File: config.mk
export PLATFORM = ihp-sg13g2
export DESIGN_NAME = store_merge_unit
export DESIGN_NICKNAME = d
export VERILOG_FILES = /design/src/rtl/store_merge_unit.sv
export SDC_FILE = /design/constraint.sdc
export NUM_CORES = 1
export LEC_CHECK = 0
export ABC_AREA = 0
export BUFFER_PORTS_ARGS = -buffer_cell sg13g2_buf_2
export CORE_ASPECT_RATIO = 2
export CORE_UTILIZATION = 53
export DETAILED_ROUTE_END_ITERATION = 7
export PLACE_DENSITY = 0.8
export SETUP_SLACK_MARGIN = 0.1
export SKIP_CTS_REPAIR_TIMING = 1
export SYNTH_ARGS = -nofsm -noshare
export SYNTH_HDL_FRONTEND = slang
export SYNTH_SLANG_ARGS = --single-unit
export TNS_END_PERCENT = 30
File: constraint.sdc
create_clock -name clk -period 1.7 [get_ports clk]
set_input_delay 0.17 -clock clk [delete_from_list [all_inputs] [get_ports clk]]
set_output_delay 0.17 -clock clk [all_outputs]
set_load 0.005 [all_outputs]
File: src/rtl/store_merge_unit.sv
// Read-modify-write store unit: merges a byte/half/word/double store into a memory word.
// Optional macro STORE_MISALIGN_TRAP_EN turns misaligned stores into a one-cycle err pulse.
module store_merge_unit #(
  parameter int unsigned DATA_W  = 64,
  parameter int unsigned ADDR_W  = 64,
  parameter int unsigned MEM_LAT = 1
) (
  input  logic              clk,
  input  logic              rst,
  input  logic              req_valid,
  output logic              req_ready,
  input  logic [ADDR_W-1:0] req_addr,
  input  logic [DATA_W-1:0] req_data,
  input  logic [1:0]        req_size,
  output logic              mem_rd_en,
  output logic [ADDR_W-1:0] mem_rd_addr,
  input  logic [DATA_W-1:0] mem_rd_data,
  output logic              mem_wr_en,
  output logic [ADDR_W-1:0] mem_wr_addr,
  output logic [DATA_W-1:0] mem_wr_data,
  output logic              done,
  output logic              err
);

  localparam int unsigned BYTES = DATA_W / 8;
  localparam int unsigned OFF_W = $clog2(BYTES);
  localparam int unsigned CNT_W = 3;
  localparam logic [OFF_W:0] NB_FULL = (OFF_W+1)'(BYTES);

  typedef enum logic [1:0] {IDLE, READ, WAIT, WRITE} state_t;

  state_t            state;
  logic [CNT_W-1:0]  cnt;
  logic [ADDR_W-1:0] word_addr;
  logic [DATA_W-1:0] data_q;
  logic [OFF_W-1:0]  off_q;
  logic [OFF_W:0]    nb_q;

  logic [OFF_W-1:0]  req_off;
  logic [OFF_W:0]    req_nb;
  logic              full_word;
  logic [DATA_W-1:0] merged;
  int unsigned       nb_raw;
  int unsigned       off_i;
  int unsigned       nb_i;

  assign req_ready   = (state == IDLE) && !rst;
  assign mem_rd_addr = word_addr;
  assign mem_wr_addr = word_addr;
  assign req_off     = req_addr[OFF_W-1:0];

  always_comb begin
    nb_raw    = 32'd1 << req_size;
    req_nb    = (OFF_W+1)'((nb_raw > BYTES) ? BYTES : nb_raw);
    full_word = (req_nb == NB_FULL) && (req_off == '0);
  end

`ifdef STORE_MISALIGN_TRAP_EN
  logic err_q;
  logic misaligned;
  // nb is a power of two, so OFF mod NB is just the low bits of OFF
  assign misaligned = (({1'b0, req_off} & (req_nb - 1'b1)) != '0);
  assign err = err_q;
`else
  assign err = 1'b0;
`endif

  // Bytes past the end of the word simply never match the loop range
  always_comb begin
    merged = mem_rd_data;
    off_i  = 32'(off_q);
    nb_i   = 32'(nb_q);
    for (int unsigned i = 0; i < BYTES; i++) begin
      if (i >= off_i && i < off_i + nb_i)
        merged[8*i +: 8] = data_q[8*(i-off_i) +: 8];
    end
  end

  always_ff @(posedge clk) begin
    if (rst) begin
      state     <= IDLE;
      cnt       <= '0;
      mem_rd_en <= 1'b0;
      mem_wr_en <= 1'b0;
      done      <= 1'b0;
`ifdef STORE_MISALIGN_TRAP_EN
      err_q     <= 1'b0;
`endif
    end else begin
      mem_rd_en <= 1'b0;
      mem_wr_en <= 1'b0;
      done      <= 1'b0;
`ifdef STORE_MISALIGN_TRAP_EN
      err_q     <= 1'b0;
`endif
      unique case (state)
        IDLE: begin
          if (req_valid) begin
            word_addr <= {req_addr[ADDR_W-1:OFF_W], {OFF_W{1'b0}}};
            data_q    <= req_data;
            off_q     <= req_off;
            nb_q      <= req_nb;
`ifdef STORE_MISALIGN_TRAP_EN
            if (misaligned) begin
              err_q <= 1'b1;
            end else
`endif
            if (full_word) begin
              mem_wr_data <= req_data;
              mem_wr_en   <= 1'b1;
              done        <= 1'b1;
              state       <= WRITE;
            end else begin
              mem_rd_en <= 1'b1;
              state     <= READ;
            end
          end
        end
        READ: begin
          cnt   <= CNT_W'(MEM_LAT - 1);
          state <= WAIT;
        end
        WAIT: begin
          if (cnt == '0) begin
            mem_wr_data <= merged;
            mem_wr_en   <= 1'b1;
            done        <= 1'b1;
            state       <= WRITE;
          end else begin
            cnt <= cnt - 1'b1;
          end
        end
        WRITE: state <= IDLE;
        default: state <= IDLE;
      endcase
    end
  end

endmodule

File: ihp-sg13g2_excerpts/config.mk
# Some lines of ihp-sg13g2/config.mk
# A value set with ?= is a default, which the design's own settings replace.
export DONT_USE_CELLS += \
sg13g2_lgcp_1 \
sg13g2_sighold \
sg13g2_slgcp_1 \
sg13g2_dfrbp_2
export IO_PLACER_V ?= Metal2
export IO_PLACER_H ?= Metal3
export MIN_ROUTING_LAYER    ?= Metal2
export MAX_ROUTING_LAYER    ?= Metal5
File: ihp-sg13g2_excerpts/tech.lef
# Some lines of ihp-sg13g2/lef/sg13g2_tech.lef
LAYER Metal2
  TYPE ROUTING ;
  DIRECTION VERTICAL ;
  PITCH 0.48 ;
  WIDTH 0.20 ;
END Metal2
LAYER Metal3
  TYPE ROUTING ;
  DIRECTION HORIZONTAL ;
  PITCH 0.42 ;
  WIDTH 0.20 ;
END Metal3
LAYER Metal4
  TYPE ROUTING ;
  DIRECTION VERTICAL ;
  PITCH 0.48 ;
  WIDTH 0.20 ;
END Metal4
LAYER Metal5
  TYPE ROUTING ;
  DIRECTION HORIZONTAL ;
  PITCH 0.42 ;
  WIDTH 0.20 ;
END Metal5
# Some lines of ihp-sg13g2/lef/sg13g2_stdcell.lef
SITE CoreSite
  CLASS CORE ;
  SIZE 0.48 BY 3.78 ;
END CoreSite
File: ihp-sg13g2_excerpts/setRC.tcl
# Some lines of ihp-sg13g2/setRC.tcl
# Resistance in kohm and capacitance in pF, per um of wire. Final timing uses extracted values instead.
set_layer_rc -layer Metal2 -resistance 2.53519E-03 -capacitance 1.69121E-04
set_layer_rc -layer Metal3 -resistance 1.54329E-03 -capacitance 1.82832E-04
set_layer_rc -layer Metal4 -resistance 6.31424E-04 -capacitance 1.66454E-04
set_layer_rc -layer Metal5 -resistance 6.84051E-04 -capacitance 8.57431E-05
set_wire_rc -signal -resistance 2.07259E-03 -capacitance 1.73072E-04
set_wire_rc -clock -resistance 2.48603E-03 -capacitance 1.44812E-04
File: ihp-sg13g2_excerpts/cells.lib
/* Parts of the Liberty data used for synthesis and timing (excerpt, values as in the source). It
   holds, for a selection of cell families, the type with the most total area after synthesis. It
   also covers part of the worst setup path after layout. Some of that path's arcs have their delay
   table, in full. Where several tables fit an arc's edges, the slowest sets its delay; tables that
   set no delay on this path are left out. Everything else is left out. */
/* ihp-sg13g2/lib/sg13g2_stdcell_typ_1p20V_25C.lib */
library (sg13g2_stdcell_typ_1p20V_25C) {
  delay_model : table_lookup;
  capacitive_load_unit (1,pf);
  leakage_power_unit : "1pW";
  time_unit : "1ns";
  voltage_unit : "1V";
  nom_temperature : 25;
  nom_voltage : 1.2;
  operating_conditions (sg13g2_stdcell_typ_1p20V_25C) {
    process : 1;
    temperature : 25;
    voltage : 1.2;
  }
  lu_table_template (TIMING_DELAY_7x7ds1) {
    variable_1 : input_net_transition;
    variable_2 : total_output_net_capacitance;
  }
  cell (sg13g2_a21oi_1) {
    area : 9.072;
    cell_leakage_power : 114.477;
    pin (Y) {
      direction : "output";
      function : "!((A1*A2)+B1)";
    }
    pin (A1) {
      direction : "input";
      capacitance : 0.00301392;
    }
    pin (A2) {
      direction : "input";
      capacitance : 0.00304949;
    }
    pin (B1) {
      direction : "input";
      capacitance : 0.00287829;
    }
  }
  cell (sg13g2_a221oi_1) {
    area : 14.5152;
    pin (Y) {
      direction : "output";
      function : "!((A1*A2)+(B1*B2)+C1)";
      timing () {
        related_pin : "B2";
        timing_sense : negative_unate;
        timing_type : combinational;
        when : "(A1 * !A2 * B1 * !C1)";
        cell_rise (TIMING_DELAY_7x7ds1) {
          index_1 ("0.0186, 0.0966, 0.174, 0.3294, 0.6408, 1.263, 2.5074");
          index_2 ("0.001, 0.0234, 0.039, 0.0648, 0.108, 0.18, 0.3");
          values ( \
            "0.107336, 0.3069, 0.444153, 0.670791, 1.05023, 1.68157, 2.73412", \
            "0.136267, 0.33759, 0.475176, 0.70241, 1.08132, 1.71433, 2.76564", \
            "0.157489, 0.364341, 0.502094, 0.729024, 1.10886, 1.74051, 2.79396", \
            "0.190059, 0.415989, 0.55627, 0.784059, 1.16386, 1.79589, 2.8489", \
            "0.23475, 0.5061, 0.657984, 0.894278, 1.27707, 1.90975, 2.9628", \
            "0.292029, 0.639331, 0.81966, 1.08393, 1.48967, 2.13348, 3.18669", \
            "0.375875, 0.83052, 1.06028, 1.38107, 1.84952, 2.54799, 3.6347" \
          );
        }
      }
    }
    pin (A1) {
      direction : "input";
      capacitance : 0.00296655;
    }
    pin (A2) {
      direction : "input";
      capacitance : 0.00300247;
    }
    pin (B1) {
      direction : "input";
      capacitance : 0.00292453;
    }
    pin (B2) {
      direction : "input";
      capacitance : 0.00302059;
    }
    pin (C1) {
      direction : "input";
      capacitance : 0.0028559;
    }
  }
  cell (sg13g2_buf_2) {
    area : 9.072;
    pin (X) {
      direction : "output";
      function : "A";
      timing () {
        related_pin : "A";
        timing_sense : positive_unate;
        timing_type : combinational;
        cell_rise (TIMING_DELAY_7x7ds1) {
          index_1 ("0.0186, 0.0966, 0.174, 0.3294, 0.6408, 1.263, 2.5074");
          index_2 ("0.001, 0.0468, 0.078, 0.1296, 0.216, 0.36, 0.6");
          values ( \
            "0.0560683, 0.126202, 0.169967, 0.241918, 0.362315, 0.562233, 0.895548", \
            "0.0935084, 0.164723, 0.20844, 0.280341, 0.400506, 0.601202, 0.934418", \
            "0.117733, 0.190429, 0.234213, 0.306203, 0.42641, 0.626761, 0.960431", \
            "0.152792, 0.229717, 0.272788, 0.344359, 0.46425, 0.664215, 0.997503", \
            "0.200937, 0.287749, 0.330368, 0.401223, 0.520785, 0.719891, 1.05289", \
            "0.26609, 0.368462, 0.411913, 0.48229, 0.601108, 0.800279, 1.13212", \
            "0.354724, 0.48041, 0.528316, 0.600564, 0.719995, 0.917843, 1.24889" \
          );
        }
      }
    }
    pin (A) {
      direction : "input";
      capacitance : 0.00261926;
    }
  }
  cell (sg13g2_dfrbpq_1) {
    area : 48.9888;
    cell_leakage_power : 510.516;
    pin (Q) {
      direction : "output";
      function : "IQ";
      timing () {
        related_pin : "CLK";
        timing_sense : non_unate;
        timing_type : rising_edge;
        cell_rise (TIMING_DELAY_7x7ds1) {
          index_1 ("0.0186, 0.0966, 0.174, 0.3294, 0.6408, 1.263, 2.5074");
          index_2 ("0.001, 0.0234, 0.039, 0.0648, 0.108, 0.18, 0.3");
          values ( \
            "0.156312, 0.221556, 0.264872, 0.336742, 0.456284, 0.655461, 0.98727", \
            "0.193883, 0.259702, 0.303134, 0.374646, 0.494267, 0.693571, 1.02603", \
            "0.219552, 0.28525, 0.328671, 0.400172, 0.519756, 0.718981, 1.05283", \
            "0.258003, 0.323679, 0.367198, 0.438686, 0.558207, 0.75734, 1.0894", \
            "0.313349, 0.378983, 0.422406, 0.494019, 0.613563, 0.812697, 1.14462", \
            "0.389671, 0.455303, 0.498808, 0.570266, 0.689911, 0.889149, 1.22102", \
            "0.492522, 0.55849, 0.601935, 0.673454, 0.793027, 0.992345, 1.32417" \
          );
        }
      }
    }
    pin (CLK) {
      direction : "input";
      capacitance : 0.00276968;
    }
    pin (D) {
      direction : "input";
      capacitance : 0.00141962;
    }
    pin (RESET_B) {
      direction : "input";
      capacitance : 0.00508666;
    }
    ff (IQ,IQN) {
      clear : "RESET_B'";
      clocked_on : "CLK";
      next_state : "D";
    }
  }
  cell (sg13g2_mux2_1) {
    area : 18.144;
    cell_leakage_power : 246.339;
    pin (X) {
      direction : "output";
      function : "(!S*A0)+(S*A1)";
    }
    pin (A0) {
      direction : "input";
      capacitance : 0.00278055;
    }
    pin (A1) {
      direction : "input";
      capacitance : 0.00288461;
    }
    pin (S) {
      direction : "input";
      capacitance : 0.00505031;
    }
  }
  cell (sg13g2_o21ai_1) {
    area : 9.072;
    cell_leakage_power : 126.64;
    pin (Y) {
      direction : "output";
      function : "!((A1+A2)*B1)";
    }
    pin (A1) {
      direction : "input";
      capacitance : 0.00337155;
    }
    pin (A2) {
      direction : "input";
      capacitance : 0.0033406;
    }
    pin (B1) {
      direction : "input";
      capacitance : 0.00320963;
    }
  }
}
Use of the excerpt's cells after synthesis
Instances and area
  dfrbpq_1: count 203, area of all instances 9944.7 µm²
  mux2_1: count 205, area of all instances 3719.5 µm²
  o21ai_1: count 86, area of all instances 780.2 µm²
  a21oi_1: count 77, area of all instances 698.5 µm²
  a221oi_1: count 32, area of all instances 464.5 µm²
  buf_2: count 30, area of all instances 272.2 µm²
  other types (33): count 543, area of all instances 5497.9 µm²
  all cells: count 1176, area of all instances 21377.5 µm²

Slew, load and delay along the final worst setup path
Extracted parasitics: loads include the wires, and delays are computed at the effective capacitance, not at the whole load.
Launch
  path type: flip-flop to flip-flop
  launch clock arrival: 0.2498 ns
Arc by arc
  dfrbpq_1: arc CLK -> Q, transitions rise -> rise, wire delay to the input 0.0000 ns, slew at the input 0.0268 ns, load capacitance 0.0402 pF, cell delay 0.2718 ns
  buf_1: arc A -> X, transitions rise -> rise, wire delay to the input 0.0003 ns, slew at the input 0.1677 ns, load capacitance 0.0244 pF, cell delay 0.1718 ns
  a21o_1: arc A1 -> X, transitions rise -> rise, wire delay to the input 0.0002 ns, slew at the input 0.1063 ns, load capacitance 0.0112 pF, cell delay 0.1522 ns
  a21oi_1: arc A2 -> Y, transitions rise -> fall, wire delay to the input 0.0001 ns, slew at the input 0.0594 ns, load capacitance 0.0051 pF, cell delay 0.0770 ns
  a221oi_1: arc B2 -> Y, transitions fall -> rise, wire delay to the input 0.0000 ns, slew at the input 0.0587 ns, load capacitance 0.0049 pF, cell delay 0.1572 ns
  buf_2: arc A -> X, transitions rise -> rise, wire delay to the input 0.0000 ns, slew at the input 0.1296 ns, load capacitance 0.0475 pF, cell delay 0.1757 ns
  buf_2: arc A -> X, transitions rise -> rise, wire delay to the input 0.0021 ns, slew at the input 0.1039 ns, load capacitance 0.0424 pF, cell delay 0.1591 ns
  nor2_1: arc B -> Y, transitions rise -> fall, wire delay to the input 0.0017 ns, slew at the input 0.0962 ns, load capacitance 0.0050 pF, cell delay 0.0566 ns
  a221oi_1: arc C1 -> Y, transitions fall -> rise, wire delay to the input 0.0000 ns, slew at the input 0.0364 ns, load capacitance 0.0042 pF, cell delay 0.0913 ns
  or2_1: arc B -> X, transitions rise -> rise, wire delay to the input 0.0000 ns, slew at the input 0.1241 ns, load capacitance 0.0050 pF, cell delay 0.1059 ns
At the end point
  arrival: 1.6732 ns
  data required time: 1.8338 ns
  path slack: 0.1606 ns

==> out/metrics.csv <==
stage,metric,value,unit
clock_tree,worst skew pair latency,0.25,ns
synthesis,top post-synthesis cells by count,"mux2_1, dfrbpq_1, o21ai_1",
final_layout,antenna cell count,0,
floorplanning,n_taps,0,
setup_path,Worst EP required,1.83,ns
final_layout,"non-filler cells, final",1781,
synthesis,"Distinct cells, synth",39,
routing,final wirelength,58450,um
placed_design,HPWL after DPL,49160,um
timing,slew at the pin closest to its max-slew limit,0.3248,ns
final_layout,post-layout instance area,27320,um2
setup_path,CP max-delay cell,dfrbpq_1,
setup_path,Max Fanout on Critical Path,8,
synthesis,Yosys warning count,1,
clock_tree,CTS max path bufs,3,
synthesis,Post-Synthesis Cells,1176,
routing,Starting DRT DRC Count,913,
timing,RSZ-0062 raised after global routing,yes,
timing,final slew viol count,0,
synthesis,Mapped Area,21380,um2
synthesis,sequential share of the synthesized area,46.52,%
final_layout,"Area growth, synth to finish",27.80,%
final_layout,filler cell count,1868,
timing,crit share post-route,90.55,%
routing,drt first pass iters,5,
timing,pins over their fanout limit,0,
timing,Setup Viol. Count Final,0,
synthesis,largest area contributor in the netlist,dfrbpq_1,
synthesis,main combinational cell family by area after synthesis,multiplexers,
timing,"Hold Vio Cnt, Final",0,
timing,fin worst setup slack,0.1607,ns
synthesis,post-synthesis register bit count,203,
timing,setup total negative slack,0,ns
global_route,number of antenna violations at the first check in global routing,0,
synthesis,XOR/XNOR Fraction of Synth Area,0,%
synthesis,top post-synthesis cells by area,"dfrbpq_1, mux2_1, o21ai_1",
clock_tree,CTS tree,done,
placed_design,Setup WS pre-CTS,0.1790,ns
setup_path,critical path launch point,off_q[0],
clock_tree,H-tree Lvls,2,
floorplanning,Top-Level Pins,394,
placed_design,placed cells,1747,
clock_tree,clk sinks,203,
power,Pleak,0.9652,uW
setup_path,CP max stage delay,0.27,ns
setup_path,CP startpoint kind,flip-flop,
clock_tree,clk root buf,buf_16,
floorplanning,Initial Utilization,53.98,%
timing,final hold slack,0.08848,ns
setup_path,Worst R2R End,mem_wr_data[47],
global_route,largest net degree at the start of global routing,9,
setup_path,worst endpoint data arrival time,1.67,ns
routing,detailed-route wire length per cell,32.82,um
setup_path,Worst Reg-to-Reg Cells,9,
routing,ANT nets after route,0,
clock_tree,TritonCTS buffer count,31,
global_route,GRT Residual Overflow,0,
synthesis,average cell area after synthesis,18.18,um2
floorplanning,FP Rows,74,
synthesis,Compound-Gate Fraction of Synth Area,12.80,%
final_layout,final net count,1977,
setup_path,end of the critical path,mem_wr_data[47],
routing,total number of vias,10837,
global_route,GRT Util Overall,13.47,%
synthesis,Synth top area share,46.52,%
setup_path,r2r startpoint,off_q[0],
timing,max frequency,0.6496,GHz
setup_path,Worst Setup End Kind,flip-flop,
clock_tree,CTS clock-pin slew for the worst setup and hold paths,0.03,ns
setup_path,crit-path cells,"buf_1, a21o_1, a21oi_1, a221oi_1, buf_2, buf_2, nor2_1, a221oi_1, or2_1",
run_status,status,"finished, final reports clean",
routing,# DRC,0,
synthesis,mux contribution to synthesized area,19.18,%
placed_design,RD Place Congestion,0.6291,
floorplanning,Die ar.,56470,um2
synthesis,Synth Flop Type,dfrbpq_1,
floorplanning,Core ar.,39610,um2
timing,post-route minimum period,1.539,ns
timing,Slew HR,87.05,%
synthesis,most frequent cell after synthesis,mux2_1,
global_route,first-pass GRT wire length,83760,um
final_layout,fraction of layout cells with a size suffix above 1,26.73,%
floorplanning,die height,319.0,um
setup_path,FF-to-FF setup slack,0.16,ns
setup_path,WS Path Type,reg2reg,
timing,worst clock skew,0.009503,ns
routing,DR vias/cell,6.085,
flow_run,MaxCap Viol Count,0,
power,VDD IR max,0.008451,V
placed_design,port bufs,386,
synthesis,simple-gate share of the synthesized area,12.03,%
placed_design,Area after DPL,25780,um2
global_route,vias in the first global route,10729,
floorplanning,Die Span X,177.0,um
hold_path,Hold Path Class,in2reg,
power,power per standard cell area,634.8,nW/um2
[cells in the final DEF (no fill, tap or decap), types with 10 or more instances in the layout]
cell / n
nand2b_1: 20
dfrbpq_1: 203
nand2_1: 63
a21o_1: 22
inv_1: 31
a221oi_1: 32
nor4_1: 14
a22oi_1: 42
nor2_1: 67
mux4_1: 10
a21oi_1: 77
buf_1: 107
nor3_1: 26
nand3_1: 21
and2_1: 13
mux2_1: 205
tiehi: 203
nor2b_1: 21
buf_2: 410
buf_16: 34
o21ai_1: 86
or2_1: 20
[report_power, final]
group          total (uW)  internal [uW]  switching [uW]
Clock                4330           2910            1430
Combinational        4420           2240            2170
Sequential           8590           7910             685
[cells by family after synthesis]
kind of cell | after synthesis
buffers and inverters | 199
multiplexers | 215
other | 2
flip-flops | 203
AND/OR/NAND/NOR | 294
AO/OA/AOI/OAI | 263
[through the flow]
step           utilization (%)  total power, uW
2_1_floorplan                -            11150
3_3_place_gp             65.08            12860
3_5_place_dp             65.08            12970
4_1_cts                  68.97            17320
5_1_grt                  68.98            17980
6_report                 68.98            17340
[flip-flops by register name, summed over array words and instances, names as in the netlist, 2 cells and up]
signal,count
data_q,64
mem_wr_data,64
mem_rd_addr,61
nb_q,4
cnt,3
off_q,3
state,2
[per-layer routing]
layer | GRT usage [%] | share of wire (%) | wire [um]
Metal2 | 33.23 | 46 | 27060
Metal3 | 20.16 | 44 | 25580
Metal4 | 1.862 | 9.9 | 5781
Metal5 | 0 | 0.046 | 27
[final cells by class]
type | instances | area (um2) | area share, %
clock buffers | 34 | 1542 | 5.644
inverters | 34 | 201.4 | 0.7371
multi-input cells | 772 | 9410 | 34.44
flip-flops and latches | 203 | 9945 | 36.40
tie cells | 210 | 1524 | 5.578
repair buffers | 528 | 4701 | 17.21
[worst min-delay path by stage]
stage                           end  cells after the start  slack [ns]            start
global route        mem_wr_data[53]                      3        0.05  mem_rd_data[53]
detailed placement   mem_wr_data[4]                      2        0.28   mem_wr_data[4]
global placement     mem_wr_data[1]                      2        0.27   mem_wr_data[1]
floorplan           mem_wr_data[53]                      2        0.27  mem_rd_data[53]
CTS                          cnt[1]                      2        0.06              rst
finish              mem_wr_data[53]                      3        0.09  mem_rd_data[53]
[critical path, delay by kind of cell, from the launching register on]
family | cells | cell delay, ns
buf+inv | 3 | 0.51
flops | 1 | 0.27
simple gates | 2 | 0.17
compound gates | 4 | 0.48
(Power assumes the default switching activity.)
